File: src/rtl/alu_pkg.sv
// Shared definitions for the registered ALU stage: opcode encodings and default width.
package alu_pkg;

    localparam int WIDTH_DEFAULT = 8;

    typedef enum logic [1:0] {
        OP_ADD = 2'b00,
        OP_SUB = 2'b01,
        OP_AND = 2'b10,
        OP_OR  = 2'b11
    } op_e;

endpackage

File: src/rtl/alu8.sv
// Combinational ALU datapath: ADD/SUB/AND/OR with unsigned carry and signed overflow flags.
module alu8
    import alu_pkg::*;
#(
    parameter int WIDTH = WIDTH_DEFAULT
) (
    input  logic [WIDTH-1:0] a,
    input  logic [WIDTH-1:0] b,
    input  logic [1:0]       op,
    output logic [WIDTH-1:0] y,
    output logic             carry,
    output logic             overflow
);

    logic [WIDTH:0] sum;
    logic [WIDTH:0] dif;

    // SUB as A + ~B + 1 so that carry out reads as "no borrow".
    assign sum = {1'b0, a} + {1'b0, b};
    assign dif = {1'b0, a} + {1'b0, ~b} + {{WIDTH{1'b0}}, 1'b1};

    always_comb begin
        y        = '0;
        carry    = 1'b0;
        overflow = 1'b0;
        case (op_e'(op))
            OP_ADD: begin
                y        = sum[WIDTH-1:0];
                carry    = sum[WIDTH];
                overflow = (a[WIDTH-1] == b[WIDTH-1]) && (sum[WIDTH-1] != a[WIDTH-1]);
            end
            OP_SUB: begin
                y        = dif[WIDTH-1:0];
                carry    = dif[WIDTH];
                overflow = (a[WIDTH-1] != b[WIDTH-1]) && (dif[WIDTH-1] != a[WIDTH-1]);
            end
            OP_AND: y = a & b;
            OP_OR:  y = a | b;
            default: begin
                y        = '0;
                carry    = 1'b0;
                overflow = 1'b0;
            end
        endcase
    end

endmodule

File: src/rtl/register_file.sv
// Registered ALU stage: one-cycle latency result, operand-1 copy and flags, synchronous reset.
module register_file
    import alu_pkg::*;
#(
    parameter int WIDTH = WIDTH_DEFAULT
) (
    input  logic             clk,
    input  logic             rst,
    input  logic [WIDTH-1:0] inreg1,
    input  logic [WIDTH-1:0] inreg2,
    input  logic [1:0]       opcode,
    output logic [WIDTH-1:0] store_word,
    output logic [WIDTH-1:0] store_inp1,
    output logic             carry_output,
    output logic             overflow_output
);

    logic [WIDTH-1:0] alu_y;
    logic             alu_c;
    logic             alu_v;

    alu8 #(.WIDTH(WIDTH)) u_alu (
        .a        (inreg1),
        .b        (inreg2),
        .op       (opcode),
        .y        (alu_y),
        .carry    (alu_c),
        .overflow (alu_v)
    );

    always_ff @(posedge clk) begin
        if (rst) begin
            store_word      <= '0;
            store_inp1      <= '0;
            carry_output    <= 1'b0;
            overflow_output <= 1'b0;
        end else begin
            store_word      <= alu_y;
            store_inp1      <= inreg1;
            carry_output    <= alu_c;
            overflow_output <= alu_v;
        end
    end

endmodule

File: config.mk
export PLATFORM = ihp-sg13g2
export DESIGN_NAME = register_file
export DESIGN_NICKNAME = d
export VERILOG_FILES = /design/src/rtl/alu_pkg.sv /design/src/rtl/alu8.sv /design/src/rtl/register_file.sv
export SDC_FILE = /design/constraint.sdc
export NUM_CORES = 1
export LEC_CHECK = 0
export BUFFER_PORTS_ARGS = -buffer_cell sg13g2_buf_2
export CORE_ASPECT_RATIO = 0.75
export CORE_MARGIN = 20
export CORE_UTILIZATION = 30
export DETAILED_ROUTE_END_ITERATION = 12
export PLACE_DENSITY = 0.59
export SLEW_MARGIN = 20
export SYNTH_ARGS = -nofsm -noshare
export SYNTH_HDL_FRONTEND = slang
export SYNTH_SLANG_ARGS = --single-unit
File: constraint.sdc
create_clock -name clk -period 1.3 [get_ports clk]
set_input_delay 0.13 -clock clk [delete_from_list [all_inputs] [get_ports clk]]
set_output_delay 0.13 -clock clk [all_outputs]
set_load 0.005 [all_outputs]
==> results of run 1 <==
==> power by group <==
| part | internal [mW] | switching (mW) |
|---|---|---|
| Clock | 0.146 | 0.133 |
| Combinational | 0.160 | 0.183 |
| Sequential | 0.790 | 0.00491 |
==> cells in the mapped netlist <==
cell             count
sg13g2_a221oi_1     10
sg13g2_a21oi_1      25
sg13g2_nor4_1        4
sg13g2_nor2_1       20
sg13g2_buf_2         1
sg13g2_dfrbpq_1     18
sg13g2_nand2_1      22
sg13g2_or4_1         1
sg13g2_nor2_2        1
sg13g2_nand3b_1      1
sg13g2_mux2_1        2
sg13g2_nand2b_2      1
sg13g2_or2_2         1
sg13g2_a21oi_2       1
sg13g2_tiehi         1
sg13g2_nor3_1        4
sg13g2_inv_1        12
sg13g2_and3_1        2
sg13g2_and4_1        2
sg13g2_o21ai_1      32
sg13g2_or2_1         9
sg13g2_a21o_1        2
sg13g2_and2_1        4
sg13g2_buf_1         7
sg13g2_nand2b_1      7
sg13g2_xor2_1        1
sg13g2_nor2b_1      10
sg13g2_nand4_1       1
sg13g2_inv_2         1
sg13g2_nand3_1       6
sg13g2_a22oi_1       2
==> cell type report <==
type,count,area share
flip-flops and latches,18,0.243
clock buffers,5,0.0200
multi-input cells,171,0.454
tie cells,18,0.0361
repair buffers,89,0.223
inverters,13,0.0200
clock inverters,2,0.00301
==> final timing paths <==
path | cells after the start | from | endpoint | slack, ps
worst min-delay path | 2 | inreg1[7] | store_inp1[7]$_SDFF_PP0_ | 140
worst max-delay path | 12 | inreg1[1] | store_word[7]$_SDFF_PP0_ | -2
==> worst max-delay path: stages <==
cell             delay [ps]
sg13g2_buf_16            50
sg13g2_nor2b_2          110
sg13g2_o21ai_1           90
sg13g2_a221oi_1         200
sg13g2_buf_1            120
sg13g2_o21ai_1           70
sg13g2_buf_4            100
sg13g2_o21ai_1          120
sg13g2_buf_1            100
sg13g2_and4_1           150
sg13g2_or4_1            100
sg13g2_a21oi_2           50
==> flip-flops by register name, indices dropped and copies added, names as in the netlist <==
register         flops
store_inp1           8
carry_output         1
overflow_output      1
store_word           8
==> timing repair <==
action / in CTS / in global routing
setup buffers: 2 / 0
pin swaps: 7 / 6
resized for setup: 1 / 10
endpoints found under the setup margin: 3 / 6
==> cells by family after synthesis <==
| family | synth area share |
|---|---|
| AOI/OAI and AO/OA | 0.275 |
| other | 0.00275 |
| buffers and inverters | 0.0502 |
| DFF | 0.334 |
| muxes | 0.0138 |
| and+or+nand+nor | 0.319 |
| xor gates and xnor gates | 0.00551 |
==> routing by layer <==
layer	part of all wire	track usage	wire length, um	up-vias
Metal5	0	0	0	-
Metal2	0.47	0.110	2920	755
Metal1	-	-	-	951
Metal4	0.0066	0	41	0
Metal3	0.52	0.0867	3250	8
==> metrics by stage <==
stage          utilization  area (sq um)  hold WS (ps)
6_report             0.444          3620           140
5_1_grt              0.444          3620           142
4_1_cts              0.432          3530           141
3_5_place_dp         0.419          3420           344
3_3_place_gp         0.419          3420           336
2_1_floorplan            -          2760           220
==> impl_metrics.prom, run 1 <==
# TYPE chip_impl_metric gauge
chip_impl_info{name="outcome",value="complete, but fails checks"} 1
chip_impl_info{name="violations",value="negative setup slack"} 1
chip_impl_metric{name="worst_slack_after_detailed_placement",unit="ps"} -222
chip_impl_info{name="netlist.top_cell.by_area",value="sg13g2_dfrbpq_1"} 1
chip_impl_metric{name="cp_data_arrival_time",unit="ps"} 1380
chip_impl_info{name="final_cell_mix",value="sg13g2_buf_1 (46), sg13g2_buf_2 (39), sg13g2_o21ai_1 (32)"} 1
chip_impl_info{name="tritoncts",value="done"} 1
chip_impl_metric{name="maxCapViolations",unit=""} 0
chip_impl_info{name="clock-root-buffer",value="sg13g2_buf_4"} 1
chip_impl_metric{name="fp.coreArea",unit="sq um"} 8160
chip_impl_metric{name="synthesis.area_per_instance",unit="sq um"} 12.5
chip_impl_metric{name="route.vias.total",unit=""} 1714
chip_impl_metric{name="vdd_ir_drop_max",unit="mV"} 5.58
chip_impl_metric{name="nWellTaps",unit=""} 0
chip_impl_metric{name="syn_area",unit="sq um"} 2640
chip_impl_metric{name="area.growth.synth_to_final",unit="%"} 37.4
chip_impl_metric{name="setup_total_negative_slack",unit="ps"} -1.95
chip_impl_metric{name="quantity_of_hold_fixing_buffers_added_after_cts",unit=""} 0
chip_impl_metric{name="fraction_of_final_layout_cells_with_drive_strength_greater_than_1",unit=""} 0.190
chip_impl_metric{name="period_share",unit=""} 1.00
chip_impl_metric{name="cp.required",unit="ps"} 1380
chip_impl_metric{name="clkTransAtPathRegs",unit="ps"} 40
chip_impl_metric{name="post-dp-hpwl",unit="mm"} 5.12
chip_impl_metric{name="cell_leakage_power",unit="nW"} 294
chip_impl_metric{name="power.density_cell_area",unit="nW/um^2"} 391
chip_impl_metric{name="grt_pass1_vias",unit=""} 1738
chip_impl_info{name="holdCritPathClass",value="primary input to flip-flop"} 1
chip_impl_metric{name="synth.distinct_cells",unit=""} 31
chip_impl_info{name="grt_setup_unrepaired",value="true"} 1
chip_impl_metric{name="pin_count_of_the_biggest_net_entering_global_routing",unit=""} 9
chip_impl_metric{name="synth_seq_cells",unit=""} 18
chip_impl_metric{name="fanout_violations",unit=""} 0
chip_impl_metric{name="grt_antenna_before_repair",unit=""} 0
chip_impl_info{name="final_common_cell",value="sg13g2_buf_1"} 1
chip_impl_info{name="cp-start-kind",value="primary input"} 1
chip_impl_metric{name="wl",unit="mm"} 6.21
chip_impl_metric{name="synth_largest_type_area_fraction",unit=""} 0.334
chip_impl_metric{name="clockBufferDepth",unit=""} 2
chip_impl_metric{name="detail_route.drc_violations",unit=""} 0
chip_impl_metric{name="dr.pass1.iters",unit=""} 4
chip_impl_metric{name="placed_insts",unit=""} 307
chip_impl_metric{name="chipHeight",unit="um"} 121
chip_impl_metric{name="report.final.hold_viol_count",unit=""} 0
chip_impl_metric{name="grt_pass1_wl",unit="mm"} 9.89
chip_impl_metric{name="regArea",unit="sq um"} 882
chip_impl_metric{name="antenna_left",unit=""} 0
chip_impl_metric{name="insertedDiodeCount",unit=""} 0
chip_impl_metric{name="total_power",unit="mW"} 1.42
chip_impl_metric{name="report.final.setup_viol",unit=""} 1
chip_impl_metric{name="grt-ovfl-total",unit=""} 0
chip_impl_metric{name="io_buffers",unit=""} 37
chip_impl_metric{name="grt_usage",unit=""} 0.0485
chip_impl_metric{name="drt_first_iter_violations",unit=""} 83
chip_impl_metric{name="rows",unit=""} 20
chip_impl_metric{name="synth_sequential_area_ratio",unit=""} 0.334
chip_impl_metric{name="synthCells",unit=""} 211
chip_impl_metric{name="via_per_inst",unit=""} 5.42
chip_impl_metric{name="period_needed",unit="ps"} 1300
chip_impl_info{name="timing.critical_path.to_type",value="flip-flop"} 1
chip_impl_info{name="post_synth_main_area_contributors",value="sg13g2_dfrbpq_1 (33%), sg13g2_o21ai_1 (11%), sg13g2_a21oi_1 (8.6%)"} 1
chip_impl_metric{name="initial_utilization",unit=""} 0.323
chip_impl_metric{name="wl_per_cell",unit="um"} 19.6
chip_impl_metric{name="gpl.final_weighted_congestion",unit=""} 0.483
chip_impl_info{name="path_class",value="primary input to flip-flop"} 1
chip_impl_metric{name="cp_max_fo",unit=""} 6
chip_impl_metric{name="clock_buffers_created_by_tritoncts",unit=""} 5
chip_impl_metric{name="area_taken_by_multi_input_logic_gates",unit="sq um"} 1650
chip_impl_metric{name="timing.final.ws_setup",unit="ps"} -1.95
chip_impl_metric{name="fmaxAchievable",unit="MHz"} 768
chip_impl_metric{name="worst-slew-pin-transition",unit="ps"} 293
chip_impl_metric{name="die_area",unit="sq um"} 18000
chip_impl_metric{name="die_w",unit="um"} 148
chip_impl_metric{name="stdcell_count",unit=""} 316
chip_impl_metric{name="ctsHtreeMaxLevel",unit=""} 2
chip_impl_metric{name="slew_headroom",unit=""} 0.883
chip_impl_metric{name="synth.yosys.warnings",unit=""} 1
chip_impl_metric{name="nets",unit=""} 336
chip_impl_metric{name="clock_sinks",unit=""} 18
chip_impl_metric{name="io_pins",unit=""} 38
chip_impl_metric{name="report.final.slew_viol_count",unit=""} 0
chip_impl_metric{name="fillerInstances",unit=""} 549
No activity file was read; power rests on OpenSTA's default activity.
==> inputs of run 2 (changes only) <==
==> constraint.sdc (replaced) <==
create_clock -name clk -period 1.3 [get_ports clk]
set_input_delay 0.325 -clock clk [delete_from_list [all_inputs] [get_ports clk]]
set_output_delay 0.325 -clock clk [all_outputs]
set_load 0.005 [all_outputs]
==> run 2 against run 1 <==
The flow still finishes with violations (negative setup slack). First-iteration DRC count fell by 20%. Non-clock buffer count grew 13. Maximum frequency shrank 14%. Power rose by 0.30%. Sequential power is essentially flat. Core utilization is 1.0 points higher. Clock-buffer cell count stayed put. Final cell count is 4.1% higher. Hold slack gained 170 ps. Highest routed layer unchanged.
==> impl_metrics.prom, run 2 (synthesized netlist as in run 1, its figures left out) <==
# TYPE chip_impl_metric gauge
chip_impl_info{name="tritoncts",value="done"} 1
chip_impl_metric{name="fmaxAchievable",unit="MHz"} 662
chip_impl_metric{name="worst-slew-pin-transition",unit="ps"} 274
chip_impl_metric{name="nWellTaps",unit=""} 0
chip_impl_info{name="crit_path_top_delay_cell",value="sg13g2_a221oi_1"} 1
chip_impl_metric{name="initial_utilization",unit=""} 0.323
chip_impl_metric{name="regArea",unit="sq um"} 882
chip_impl_metric{name="report.final.slew_viol_count",unit=""} 0
chip_impl_info{name="worstHoldStart",value="rst"} 1
chip_impl_metric{name="antenna_left",unit=""} 0
chip_impl_info{name="grt_setup_unrepaired",value="true"} 1
chip_impl_metric{name="count_of_buffer_and_inverter_cells_on_the_critical_path",unit=""} 3
chip_impl_metric{name="maxCapViolations",unit=""} 0
chip_impl_metric{name="placed_insts",unit=""} 318
chip_impl_info{name="holdCritPathClass",value="primary input to flip-flop"} 1
chip_impl_metric{name="io_pins",unit=""} 38
chip_impl_info{name="final_cell_mix",value="sg13g2_buf_1 (55), sg13g2_buf_2 (44), sg13g2_o21ai_1 (32)"} 1
chip_impl_metric{name="route.vias.total",unit=""} 1808
chip_impl_metric{name="via_per_inst",unit=""} 5.50
chip_impl_metric{name="grt_pass1_wl",unit="mm"} 10.3
chip_impl_metric{name="fp.coreArea",unit="sq um"} 8160
chip_impl_metric{name="wl_per_cell",unit="um"} 19.4
chip_impl_info{name="final_common_cell",value="sg13g2_buf_1"} 1
chip_impl_metric{name="period_share",unit=""} 1.16
chip_impl_metric{name="cp_num_cells",unit=""} 11
chip_impl_info{name="path_common_cell",value="sg13g2_o21ai_1"} 1
chip_impl_metric{name="layout.core_utilization",unit=""} 0.454
chip_impl_metric{name="grt_pass1_vias",unit=""} 1827
chip_impl_metric{name="nets",unit=""} 349
chip_impl_info{name="cp-start-kind",value="primary input"} 1
chip_impl_info{name="worst_hold_path.endpoint",value="store_word[7]$_SDFF_PP0_"} 1
chip_impl_metric{name="detail_route.drc_violations",unit=""} 0
chip_impl_metric{name="die_w",unit="um"} 148
chip_impl_info{name="critical_path.cell_chain",value="buf_16 > nor2b_2 > o21ai_1 > a221oi_1 > buf_2 > o21ai_1 > buf_4 > o21ai_1 > and3_1 > mux2_1 > o21ai_1"} 1
chip_impl_metric{name="rows",unit=""} 20
chip_impl_metric{name="stdcell_count",unit=""} 329
chip_impl_metric{name="io_buffers",unit=""} 37
chip_impl_metric{name="area.growth.synth_to_final",unit="%"} 40.5
chip_impl_info{name="path_class",value="primary input to flip-flop"} 1
chip_impl_metric{name="cp_data_arrival_time",unit="ps"} 1570
chip_impl_metric{name="post-dp-hpwl",unit="mm"} 5.18
chip_impl_info{name="cpLargestDelayFamily",value="compound AO/OA/AOI/OAI gates"} 1
chip_impl_metric{name="power.density_cell_area",unit="nW/um^2"} 383
chip_impl_metric{name="clock_buffers_created_by_tritoncts",unit=""} 5
chip_impl_metric{name="clkTransAtPathRegs",unit="ps"} 40
chip_impl_metric{name="chipHeight",unit="um"} 121
chip_impl_metric{name="die_area",unit="sq um"} 18000
chip_impl_metric{name="grt_usage",unit=""} 0.0501
chip_impl_metric{name="drt_first_iter_violations",unit=""} 66
chip_impl_metric{name="pin_count_of_the_biggest_net_entering_global_routing",unit=""} 9
chip_impl_metric{name="min_delay_path_depth",unit=""} 2
chip_impl_info{name="clock-root-buffer",value="sg13g2_buf_4"} 1
chip_impl_metric{name="fillerInstances",unit=""} 549
chip_impl_metric{name="cp.required",unit="ps"} 1360
chip_impl_metric{name="clockBufferDepth",unit=""} 2
chip_impl_metric{name="period_needed",unit="ps"} 1510
chip_impl_metric{name="fanout_violations",unit=""} 0
chip_impl_metric{name="cp_slowest_stage_delay",unit="ps"} 210
chip_impl_metric{name="ctsHtreeMaxLevel",unit=""} 2
chip_impl_metric{name="cell_leakage_power",unit="nW"} 290
chip_impl_metric{name="fraction_of_final_layout_cells_with_drive_strength_greater_than_1",unit=""} 0.201
chip_impl_info{name="violations",value="negative setup slack"} 1
chip_impl_metric{name="grt_antenna_before_repair",unit=""} 0
chip_impl_metric{name="area_taken_by_multi_input_logic_gates",unit="sq um"} 1660
chip_impl_metric{name="slew_headroom",unit=""} 0.891
chip_impl_info{name="biggestRegsByFlops",value="store_inp1: 8 flops, store_word: 8 flops"} 1
chip_impl_metric{name="dr.pass1.iters",unit=""} 4
chip_impl_metric{name="wl",unit="mm"} 6.39
chip_impl_info{name="outcome",value="complete, but fails checks"} 1
chip_impl_metric{name="timing.final.ws_setup",unit="ps"} -210
chip_impl_metric{name="clock_sinks",unit=""} 18
chip_impl_metric{name="report.final.setup_viol",unit=""} 6
chip_impl_metric{name="cp_max_fo",unit=""} 6
chip_impl_metric{name="quantity_of_hold_fixing_buffers_added_after_cts",unit=""} 0
chip_impl_metric{name="gpl.final_weighted_congestion",unit=""} 0.490
chip_impl_metric{name="grt-ovfl-total",unit=""} 0
chip_impl_metric{name="total_power",unit="mW"} 1.42
chip_impl_metric{name="vdd_ir_drop_max",unit="mV"} 4.31
chip_impl_metric{name="report.final.hold_viol_count",unit=""} 0
chip_impl_metric{name="insertedDiodeCount",unit=""} 0
chip_impl_info{name="timing.critical_path.to_type",value="flip-flop"} 1
run 2: cell type report:
| type | count | share of cell area |
|---|---|---|
| timing repair buffer | 102 | 0.236 |
| clock buffer | 5 | 0.0196 |
| sequential | 18 | 0.238 |
| inverter | 13 | 0.0201 |
| clock inverter | 2 | 0.00294 |
| tie | 18 | 0.0353 |
| multi-input combinational | 171 | 0.449 |
run 2: worst max path at each step:
stage / from / slack [ps] / endpoint
floorplan: inreg1[1] / -220 / overflow_output$_SDFF_PP0_
global placement: inreg1[0] / -380 / carry_output$_SDFF_PP0_
detailed placement: inreg1[0] / -380 / carry_output$_SDFF_PP0_
CTS: inreg1[1] / -140 / overflow_output$_SDFF_PP0_
global route: inreg1[1] / -300 / overflow_output$_SDFF_PP0_
finish: inreg1[1] / -210 / overflow_output$_SDFF_PP0_
run 2: metrics by stage:
stage                     hold slack [ps]  worst slack [ps]  setup TNS [ps]  area [sq um]
after floorplan                       415              -217            -983          2760
after global placement                514              -376           -2050          3510
after detailed placement              508              -382           -2150          3510
after CTS                             311              -144            -657          3660
after global routing                  315              -305           -1660          3710
final                                 313              -210           -1110          3710
run 2: power breakdown:
group          internal, mW  switching (mW)
clock network         0.146           0.127
logic                 0.163           0.190
registers             0.790         0.00490
run 2: layer usage:
metal	wire length (um)	track usage	vias to the layer above
Metal5	0	0	-
Metal4	84	0	0
Metal3	3340	0.0901	27
Metal2	2970	0.113	808
Metal1	-	-	973
run 2: timing repair:
| action | in CTS | in global routing |
|---|---|---|
| pin swaps | 12 | 8 |
| setup buffers | 2 | 2 |
| resized for setup | 6 | 6 |
| endpoints found under the setup margin | 6 | 7 |
==> inputs of run 3 (changes only) <==
--- a/config.mk
+++ b/config.mk
@@ -6,7 +6,7 @@
 export NUM_CORES = 1
 export LEC_CHECK = 0
 export BUFFER_PORTS_ARGS = -buffer_cell sg13g2_buf_2
-export CORE_ASPECT_RATIO = 0.75
+export CORE_ASPECT_RATIO = 1.4
 export CORE_MARGIN = 20
 export CORE_UTILIZATION = 30
 export DETAILED_ROUTE_END_ITERATION = 12
==> run 3 against run 2 <==
The run still ends with negative setup slack unresolved. Non-clock buffer count down 5. Flip-flop and latch count unchanged. Sequential power about the same. Die area up 0.16%. Clock power down 3%. Power down 0.12%. Combinational power up 2%. First-iteration DRC count up 29%.
==> impl_metrics.prom, run 3 (synthesized netlist as in run 1, its figures left out) <==
# TYPE chip_impl_metric gauge
chip_impl_metric{name="cp.required",unit="ps"} 1360
chip_impl_metric{name="antenna_left",unit=""} 0
chip_impl_metric{name="power.density_cell_area",unit="nW/um^2"} 378
chip_impl_metric{name="sequentialPowerShare",unit=""} 0.560
chip_impl_metric{name="rows",unit=""} 28
chip_impl_metric{name="fmaxAchievable",unit="MHz"} 659
chip_impl_metric{name="drt-metal2-wl",unit="mm"} 3.43
chip_impl_metric{name="clock_buffers_created_by_tritoncts",unit=""} 5
chip_impl_metric{name="period_share",unit=""} 1.17
chip_impl_metric{name="initial_utilization",unit=""} 0.316
chip_impl_metric{name="cp_data_arrival_time",unit="ps"} 1580
chip_impl_metric{name="cp_slowest_stage_delay",unit="ps"} 180
chip_impl_metric{name="detailed_place.area",unit="sq um"} 3460
chip_impl_metric{name="io_buffers",unit=""} 37
chip_impl_metric{name="power.internal",unit="mW"} 1.11
chip_impl_metric{name="report.final.hold_viol_count",unit=""} 0
chip_impl_info{name="final_common_cell",value="sg13g2_buf_1"} 1
chip_impl_metric{name="vdd_ir_drop_max",unit="mV"} 1.97
chip_impl_info{name="violations",value="negative setup slack"} 1
chip_impl_metric{name="cell_leakage_power",unit="nW"} 299
chip_impl_metric{name="grt_pass1_wl",unit="mm"} 9.81
chip_impl_info{name="crit_path_top_delay_cell",value="sg13g2_a221oi_1"} 1
chip_impl_metric{name="fraction_of_final_layout_cells_with_drive_strength_greater_than_1",unit=""} 0.225
chip_impl_info{name="path_common_cell",value="sg13g2_o21ai_1"} 1
chip_impl_metric{name="slew_headroom",unit=""} 0.881
chip_impl_metric{name="nets",unit=""} 344
chip_impl_metric{name="period_needed",unit="ps"} 1520
chip_impl_info{name="critical_path.cell_chain",value="buf_16 > nor2b_2 > o21ai_1 > a221oi_1 > a221oi_1 > buf_2 > o21ai_1 > and3_2 > mux2_1 > o21ai_1"} 1
chip_impl_metric{name="wl",unit="mm"} 6.18
chip_impl_metric{name="power.combinational.fraction",unit=""} 0.253
chip_impl_metric{name="gpl.final_weighted_congestion",unit=""} 0.490
chip_impl_metric{name="clock_sinks",unit=""} 18
chip_impl_metric{name="timing.final.ws_setup",unit="ps"} -218
chip_impl_metric{name="clkTransAtPathRegs",unit="ps"} 40
chip_impl_metric{name="die_w",unit="um"} 119
chip_impl_info{name="grt_setup_unrepaired",value="true"} 1
chip_impl_metric{name="grt_usage",unit=""} 0.0489
chip_impl_metric{name="fp.coreArea",unit="sq um"} 8330
chip_impl_metric{name="setup_total_negative_slack",unit="ps"} -908
chip_impl_metric{name="worst-slew-pin-transition",unit="ps"} 299
chip_impl_metric{name="report.final.slew_viol_count",unit=""} 0
chip_impl_metric{name="grt_pass1_vias",unit=""} 1758
chip_impl_metric{name="fillerInstances",unit=""} 555
chip_impl_metric{name="clockBufferDepth",unit=""} 2
chip_impl_metric{name="die_area",unit="sq um"} 18000
chip_impl_metric{name="report.final.setup_viol",unit=""} 6
chip_impl_info{name="cp-start-kind",value="primary input"} 1
chip_impl_metric{name="io_pins",unit=""} 38
chip_impl_metric{name="post-dp-hpwl",unit="mm"} 4.98
chip_impl_metric{name="area.growth.synth_to_final",unit="%"} 42.2
chip_impl_metric{name="dr.pass1.iters",unit=""} 4
chip_impl_metric{name="metal4_length",unit="um"} 22
chip_impl_metric{name="wl_per_cell",unit="um"} 19.1
chip_impl_metric{name="grt_antenna_before_repair",unit=""} 0
chip_impl_metric{name="cp_max_fo",unit=""} 4
chip_impl_info{name="biggestRegsByFlops",value="store_inp1: 8 flops, store_word: 8 flops"} 1
chip_impl_metric{name="sw_ratio",unit=""} 0.221
chip_impl_metric{name="layout.core_utilization",unit=""} 0.450
chip_impl_info{name="dr.max_layer_used",value="Metal4"} 1
chip_impl_metric{name="power.share.clock",unit=""} 0.187
chip_impl_info{name="tritoncts",value="done"} 1
chip_impl_metric{name="via_per_inst",unit=""} 5.38
chip_impl_metric{name="power_switching",unit="uW"} 313
chip_impl_metric{name="fanout_violations",unit=""} 0
chip_impl_info{name="holdCritPathClass",value="primary input to flip-flop"} 1
chip_impl_metric{name="routed-wl-metal3",unit="mm"} 2.73
chip_impl_info{name="outcome",value="complete, but fails checks"} 1
chip_impl_metric{name="insertedDiodeCount",unit=""} 0
chip_impl_metric{name="drt_first_iter_violations",unit=""} 85
chip_impl_metric{name="nWellTaps",unit=""} 0
chip_impl_metric{name="chipHeight",unit="um"} 151
chip_impl_metric{name="grt-ovfl-total",unit=""} 0
chip_impl_info{name="path_class",value="primary input to flip-flop"} 1
chip_impl_metric{name="total_power",unit="mW"} 1.42
chip_impl_metric{name="pin_count_of_the_biggest_net_entering_global_routing",unit=""} 9
chip_impl_metric{name="maxCapViolations",unit=""} 0
chip_impl_metric{name="route.vias.total",unit=""} 1742
chip_impl_metric{name="finalInstanceArea",unit="sq um"} 3750
chip_impl_metric{name="detail_route.drc_violations",unit=""} 0
chip_impl_info{name="final_cell_mix",value="sg13g2_buf_1 (48), sg13g2_buf_2 (44), sg13g2_o21ai_1 (32)"} 1
chip_impl_info{name="clock-root-buffer",value="sg13g2_buf_4"} 1
chip_impl_metric{name="ctsHtreeMaxLevel",unit=""} 2
chip_impl_info{name="timing.critical_path.to_type",value="flip-flop"} 1
-- run 3: cell types whose count changed in the layout (fill, tap and decap cells not counted) --
cell	before	now
sg13g2_buf_4	7	8
sg13g2_and3_1	2	1
sg13g2_nor4_1	3	1
sg13g2_buf_1	55	48
sg13g2_nor2_2	2	1
sg13g2_a21oi_2	5	8
sg13g2_and3_2	0	1
sg13g2_nor2_1	19	20
sg13g2_a21oi_1	21	18
sg13g2_nor4_2	1	3
sg13g2_buf_16	1	2
-- run 3: layout make-up --
cell class | count | area, sq um | share of cell area
tie cells | 18 | 131 | 0.0348
clock inverters | 2 | 10.9 | 0.00290
flip-flops and latches | 18 | 882 | 0.235
inverters | 13 | 74.4 | 0.0198
repair buffers | 97 | 882 | 0.235
clock buffers | 5 | 72.6 | 0.0194
multi-input cells | 171 | 1700 | 0.453
-- run 3: critical path, delay by kind of cell --
kind,cells,cell delay (ps)
AOI/OAI and AO/OA,5,610
buffers and inverters,2,190
muxes,1,170
and+or+nand+nor,2,290
-- run 3: metrics by stage --
step	hold slack (ps)	std cells	setup slack [ps]
after floorplan	415	228	-217
after detailed placement	522	312	-414
after CTS	326	321	-182
after global placement	520	312	-418
final	328	324	-218
after global routing	330	324	-304
-- run 3: metal layers --
metal | global-route usage | up-vias
Metal5 | 0 | -
Metal4 | 0 | 0
Metal3 | 0.0752 | 12
Metal2 | 0.128 | 762
Metal1 | - | 968
-- run 3: path summary, 6_finish.rpt --
kind / start / to / slack [ps] / cells past startpoint
worst min-delay path: rst / store_word[7]$_SDFF_PP0_ / 330 / 2
worst max-delay path: inreg1[1] / overflow_output$_SDFF_PP0_ / -220 / 10
-- run 3: power by group through the flow --
stage | registers [mW] | clock network, mW | logic, mW
6_report | 0.795 | 0.265 | 0.359
5_1_grt | 0.796 | 0.298 | 0.397
4_1_cts | 0.795 | 0.275 | 0.346
3_5_place_dp | 0.803 | 0 | 0.325
3_3_place_gp | 0.803 | 0 | 0.323
2_1_floorplan | 0.805 | 0 | 0.177
-- run 3: timing repair --
item,4_1_cts,5_1_grt
pin swaps,23,16
hold buffers,0,0
setup endpoints to repair,5,7
resized for setup,14,10
endpoints found under the hold margin,0,0
setup buffers,2,4
